File: src/rtl/regfile_arbiter_if.sv
// Bundle between two requesters, the arbiter and a shared register file.
// The arbiter takes the slave modport; the clients and the register file take the master modport.
interface regfile_arbiter_if #(
  parameter int unsigned B = 8,
  parameter int unsigned W = 2
);
  logic         req0;
  logic         we0;
  logic [W-1:0] addr0;
  logic [B-1:0] wdata0;
  logic         req1;
  logic         we1;
  logic [W-1:0] addr1;
  logic [B-1:0] wdata1;
  logic         ack0;
  logic         ack1;
  logic [B-1:0] rd_data;
  logic         busy;
  logic         rf_wr_en;
  logic [W-1:0] rf_w_addr;
  logic [W-1:0] rf_r_addr;
  logic [B-1:0] rf_w_data;
  logic [B-1:0] rf_r_data;

  modport slave (
    input  req0, we0, addr0, wdata0, req1, we1, addr1, wdata1, rf_r_data,
    output ack0, ack1, rd_data, busy, rf_wr_en, rf_w_addr, rf_r_addr, rf_w_data
  );

  modport master (
    output req0, we0, addr0, wdata0, req1, we1, addr1, wdata1, rf_r_data,
    input  ack0, ack1, rd_data, busy, rf_wr_en, rf_w_addr, rf_r_addr, rf_w_data
  );
endinterface

File: src/rtl/regfile_arbiter.sv
// Two-client round-robin arbiter that serialises single read/write transactions
// onto one register file: IDLE -> ACCESS -> ACK, one transaction per three cycles.
module regfile_arbiter #(
  parameter int unsigned B = 8,
  parameter int unsigned W = 2
) (
  input logic             clk,
  input logic             reset,
  regfile_arbiter_if.slave bus
);

  localparam logic [1:0] StIdle   = 2'd0;
  localparam logic [1:0] StAccess = 2'd1;
  localparam logic [1:0] StAck    = 2'd2;

  logic [1:0]   state_q, state_d;
  logic         last_grant_q, last_grant_d;
  logic         win_q, win_d;
  logic         we_q, we_d;
  logic [W-1:0] addr_q, addr_d;
  logic [B-1:0] wdata_q, wdata_d;
  logic [B-1:0] rd_data_q, rd_data_d;

  always_comb begin
    state_d      = state_q;
    last_grant_d = last_grant_q;
    win_d        = win_q;
    we_d         = we_q;
    addr_d       = addr_q;
    wdata_d      = wdata_q;
    rd_data_d    = rd_data_q;
    case (state_q)
      StIdle: begin
        if (bus.req0 || bus.req1) begin
          // Under contention the requester that was not served last wins.
          win_d   = (bus.req0 && bus.req1) ? ~last_grant_q : bus.req1;
          we_d    = win_d ? bus.we1    : bus.we0;
          addr_d  = win_d ? bus.addr1  : bus.addr0;
          wdata_d = win_d ? bus.wdata1 : bus.wdata0;
          state_d = StAccess;
        end
      end
      StAccess: begin
        // Captures pre-write contents: the write lands on this same edge.
        rd_data_d = bus.rf_r_data;
        state_d   = StAck;
      end
      StAck: begin
        last_grant_d = win_q;
        state_d      = StIdle;
      end
      default: state_d = StIdle;
    endcase
  end

  always_ff @(posedge clk) begin
    if (reset) begin
      state_q      <= StIdle;
      last_grant_q <= 1'b1;
      win_q        <= 1'b0;
      we_q         <= 1'b0;
      addr_q       <= '0;
      wdata_q      <= '0;
      rd_data_q    <= '0;
    end else begin
      state_q      <= state_d;
      last_grant_q <= last_grant_d;
      win_q        <= win_d;
      we_q         <= we_d;
      addr_q       <= addr_d;
      wdata_q      <= wdata_d;
      rd_data_q    <= rd_data_d;
    end
  end

  // Gated by reset so an ACCESS cut short by reset never commits its write.
  assign bus.rf_wr_en  = (state_q == StAccess) && we_q && !reset;
  assign bus.rf_w_addr = addr_q;
  assign bus.rf_r_addr = addr_q;
  assign bus.rf_w_data = wdata_q;
  assign bus.ack0      = (state_q == StAck) && !win_q;
  assign bus.ack1      = (state_q == StAck) && win_q;
  assign bus.rd_data   = rd_data_q;
  assign bus.busy      = (state_q != StIdle);

endmodule

File: src/flat_wrapper.sv
// flat-port wrapper written by rule: the top's interface ports become plain ports
module regfile_arbiter_flat 
#(
  parameter int unsigned B = 8,
  parameter int unsigned W = 2
)
  (clk, reset, bus_req0, bus_we0, bus_addr0, bus_wdata0, bus_req1, bus_we1, bus_addr1, bus_wdata1, bus_rf_r_data, bus_ack0, bus_ack1, bus_rd_data, bus_busy, bus_rf_wr_en, bus_rf_w_addr, bus_rf_r_addr, bus_rf_w_data);
  regfile_arbiter_if #(.B(B), .W(W)) bus_i ();
  input logic clk;
  input logic reset;
  input wire logic [$bits(bus_i.req0)-1:0] bus_req0;
  input wire logic [$bits(bus_i.we0)-1:0] bus_we0;
  input wire logic [$bits(bus_i.addr0)-1:0] bus_addr0;
  input wire logic [$bits(bus_i.wdata0)-1:0] bus_wdata0;
  input wire logic [$bits(bus_i.req1)-1:0] bus_req1;
  input wire logic [$bits(bus_i.we1)-1:0] bus_we1;
  input wire logic [$bits(bus_i.addr1)-1:0] bus_addr1;
  input wire logic [$bits(bus_i.wdata1)-1:0] bus_wdata1;
  input wire logic [$bits(bus_i.rf_r_data)-1:0] bus_rf_r_data;
  output wire logic [$bits(bus_i.ack0)-1:0] bus_ack0;
  output wire logic [$bits(bus_i.ack1)-1:0] bus_ack1;
  output wire logic [$bits(bus_i.rd_data)-1:0] bus_rd_data;
  output wire logic [$bits(bus_i.busy)-1:0] bus_busy;
  output wire logic [$bits(bus_i.rf_wr_en)-1:0] bus_rf_wr_en;
  output wire logic [$bits(bus_i.rf_w_addr)-1:0] bus_rf_w_addr;
  output wire logic [$bits(bus_i.rf_r_addr)-1:0] bus_rf_r_addr;
  output wire logic [$bits(bus_i.rf_w_data)-1:0] bus_rf_w_data;
  assign bus_i.req0 = bus_req0;
  assign bus_i.we0 = bus_we0;
  assign bus_i.addr0 = bus_addr0;
  assign bus_i.wdata0 = bus_wdata0;
  assign bus_i.req1 = bus_req1;
  assign bus_i.we1 = bus_we1;
  assign bus_i.addr1 = bus_addr1;
  assign bus_i.wdata1 = bus_wdata1;
  assign bus_i.rf_r_data = bus_rf_r_data;
  assign bus_ack0 = bus_i.ack0;
  assign bus_ack1 = bus_i.ack1;
  assign bus_rd_data = bus_i.rd_data;
  assign bus_busy = bus_i.busy;
  assign bus_rf_wr_en = bus_i.rf_wr_en;
  assign bus_rf_w_addr = bus_i.rf_w_addr;
  assign bus_rf_r_addr = bus_i.rf_r_addr;
  assign bus_rf_w_data = bus_i.rf_w_data;
  regfile_arbiter #(.B(B), .W(W)) u_core (.clk(clk), .reset(reset), .bus(bus_i));
endmodule
File: config.mk
export PLATFORM = ihp-sg13g2
export DESIGN_NAME = regfile_arbiter_flat
export DESIGN_NICKNAME = d
export VERILOG_FILES = /design/src/rtl/regfile_arbiter_if.sv /design/src/rtl/regfile_arbiter.sv /design/src/flat_wrapper.sv
export SDC_FILE = /design/constraint.sdc
export NUM_CORES = 1
export LEC_CHECK = 0
export ABC_AREA = 1
export ABC_CLOCK_PERIOD_IN_PS = 900
export BUFFER_PORTS_ARGS = -buffer_cell sg13g2_buf_2
export CAP_MARGIN = 15
export CORE_AREA = 18 18 109 112
export DETAILED_ROUTE_END_ITERATION = 12
export DIE_AREA = 0 0 127 130
export PLACE_DENSITY = 0.58
export RECOVER_POWER = 50
export SYNTH_ARGS = -nofsm -noshare
export SYNTH_HDL_FRONTEND = slang
export SYNTH_SLANG_ARGS = --single-unit
export TNS_END_PERCENT = 1
File: constraint.sdc
create_clock -name clk -period 0.9 [get_ports clk]
set_input_delay 0.225 -clock clk [delete_from_list [all_inputs] [get_ports clk]]
set_output_delay 0.225 -clock clk [all_outputs]
set_load 0.01 [all_outputs]
==> flow_metrics.env <==
export IMPL_nFillCells=558
export IMPL_dp_hpwl_um=4180
export IMPL_synth_area_leaders="dfrbpq_1, nand2_1, nand2_2"
export IMPL_yosysTopAreaCell="dfrbpq_1"
export IMPL_synth_xor_area_share=0
export IMPL_overflow=0
export IMPL_powerDensity_nw_per_um2=738
export IMPL_min_period_ps=916
export IMPL_synth_comb_area_leader="simple AND/OR/NAND/NOR gates"
export IMPL_worst_setup_path_end_kind="primary output"
export IMPL_synth_top_cell_area_share=0.465
export IMPL_crit_family="buffers and inverters"
export IMPL_cts_made_buffers=5
export IMPL_io_buffers=57
export IMPL_status="finished with violations"
export IMPL_yosys_warnings=1
export IMPL_comb_power_share=0.202
export IMPL_yosysSeqAreaShare=0.465
export IMPL_multi_input_area_um2=1070
export IMPL_relSlewSlack=0.944
export IMPL_worst_setup_hold_path_clk_slew_ps=50
export IMPL_clk_path_buf_depth=2
export IMPL_hold_viol_final=0
export IMPL_finalCoreUtilization=0.406
export IMPL_grt_pass1_vias=1267
export IMPL_antenna_found_initial=0
export IMPL_yosysUniqueCellTypes=17
export IMPL_failed_checks="setup timing"
export IMPL_drc=0
export IMPL_setup_violations=3
export IMPL_intPower_mw=1.94
export IMPL_die_w_um=127
export IMPL_std_cell_rows=24
export IMPL_instances_no_fill=270
export IMPL_grt_start_max_net_pins=9
export IMPL_syn_to_final_growth_pct=38.0
export IMPL_worst_path_max_fanout=4
export IMPL_holdBufCountCts=0
export IMPL_p_leak_nw=317
export IMPL_ctsRootBufferMaster="buf_4"
export IMPL_finalMaxSlewViolations=0
export IMPL_pre_cts_ws_ps=-9.48
export IMPL_finalWirelength_um=5090
export IMPL_fin_ws_ps=-16.0
export IMPL_critical_path_required_ps=670
export IMPL_postRouteAntennaNets=0
export IMPL_viasPerCell=4.39
export IMPL_cpMaxStageDelayCell="dfrbpq_2"
export IMPL_drt_iter0_drc=45
export IMPL_start_util=0.294
export IMPL_synth_compound_area_frac=0.0734
export IMPL_coreArea_um2=8230
export IMPL_synth_cells=169
export IMPL_syn_avg_cell_area_um2=14.3
export IMPL_synthMuxAreaShare=0
export IMPL_grt_usage=0.0433
export IMPL_fmax_mhz=1090
export IMPL_worst_pin_slew_ps=141
export IMPL_startpoint_type="flip-flop"
export IMPL_clk_insertion_delay_late_ps=190
export IMPL_pwr_share_seq=0.620
export IMPL_mostFrequentLayoutCell="buf_2"
export IMPL_finClkSkew_ps=3.26
export IMPL_drv_fanout=0
export IMPL_gp_congestion=0.560
export IMPL_path_buf_inv=3
export IMPL_cp_arrival_ps=690
export IMPL_die_y_um=130
export IMPL_final_cell_mix="buf_2, nand2_2, buf_1, inv_1, tiehi"
export IMPL_htree_levels=2
export IMPL_crit_chain="buf_1 -> nor2_2 -> inv_2 -> buf_2"
export IMPL_ys_seq_elements=23
export IMPL_layout_nets=305
export IMPL_num_vias=1186
export IMPL_cts_sinks=23
export IMPL_fin_area_um2=3340
export IMPL_routedWlPerCell_um=18.8
export IMPL_p_clk_frac=0.178
export IMPL_well_tap_count=0
export IMPL_detail_route_first_pass_iterations=2
export IMPL_place_area_um2=3160
export IMPL_maxCapViolCount=0
export IMPL_regArea_um2=1130
export IMPL_ioPinCount=58
export IMPL_synth_simple_area_share=0.336
export IMPL_slowest_delay_ps=210
export IMPL_dp_cells=259
export IMPL_cts_tree="built"
export IMPL_swShare=0.211
export IMPL_n_antenna_cell=0
export IMPL_power_switching_uw=521
export IMPL_die_area_um2=16500
export IMPL_drive_above_1_share=0.433
export IMPL_rsz0062_at_grt="yes"
export IMPL_grt_pass1_wl_um=7800
export IMPL_ir_drop_v=0.00695
export IMPL_fin_crit_sh=1.02
export IMPL_crit_type="flip-flop to primary output"
export IMPL_synth_area_um2=2420
export IMPL_hold_path_class="input port to flip-flop"
power by group through the flow:
stage | registers (mW) | logic (mW) | clock network (mW)
final | 1.53 | 0.499 | 0.438
after global routing | 1.53 | 0.560 | 0.494
after CTS | 1.53 | 0.490 | 0.452
after detailed placement | 1.55 | 0.475 | 0
after global placement | 1.55 | 0.473 | 0
after floorplan | 1.56 | 0.276 | 0
cells in the mapped netlist (all sizes together):
cell	count
nand2	47
nor3	2
o21ai	10
tiehi	1
buf	10
a21oi	9
dfrbpq	23
nand3	14
nor2b	11
inv	25
nor2	17
state kept, by name, summed over array words and instances (netlist names):
name	flops
u_core.bus.rd_data	8
u_core.bus.rf_w_data	8
u_core.bus.rf_r_addr	2
u_core.state_q	2
u_core.last_grant_q	1
u_core.we_q	1
u_core.win_q	1
path summary, 6_finish.rpt:
| path | start | endpoint | slack (ps) | depth (start not counted) |
|---|---|---|---|---|
| hold / removal | reset | u_core.win_q | 180 | 2 |
| hold reg to reg | u_core.win_q | u_core.win_q | 330 | 2 |
| setup / recovery | u_core.state_q[1] | bus_busy | -20 | 4 |
| setup reg to reg | u_core.state_q[1] | u_core.bus.rf_r_addr[0] | 30 | 8 |
per-layer routing:
| metal | vias up | global-route usage | wire [um] |
|---|---|---|---|
| Metal1 | 714 | - | - |
| Metal4 | 0 | 0 | 18 |
| Metal3 | 2 | 0.0766 | 2470 |
| Metal2 | 470 | 0.0984 | 2600 |
| Metal5 | - | 0 | 0 |
cell families after synthesis:
group / Yosys count
compound gates: 19
buf+inv: 35
flops: 23
other cells: 1
simple gates: 91
layout make-up:
cell class | instances | area share
Tie cell | 23 | 0.0499
Timing Repair Buffer | 83 | 0.225
Sequential cell | 23 | 0.338
Clock inverter | 1 | 0.00163
Multi-Input combinational cell | 110 | 0.321
Clock buffer | 5 | 0.0217
Inverter | 25 | 0.0423
timing repair:
| item | CTS | global route |
|---|---|---|
| pin swaps | 3 | 12 |
| setup endpoints to repair | 3 | 15 |
| gates resized for setup | 7 | 20 |
| setup buffers | 3 | 2 |
through the flow:
| stage | hold slack, ps | total power [mW] | setup TNS, ps |
|---|---|---|---|
| after floorplan | 275 | 1.83 | 0 |
| after global routing | 185 | 2.59 | -849 |
| final | 182 | 2.47 | -36.1 |
| after detailed placement | 318 | 2.02 | -9.48 |
| after CTS | 179 | 2.47 | -102 |
| after global placement | 303 | 2.02 | -10.2 |
No activity file was read; power rests on OpenSTA's default activity.
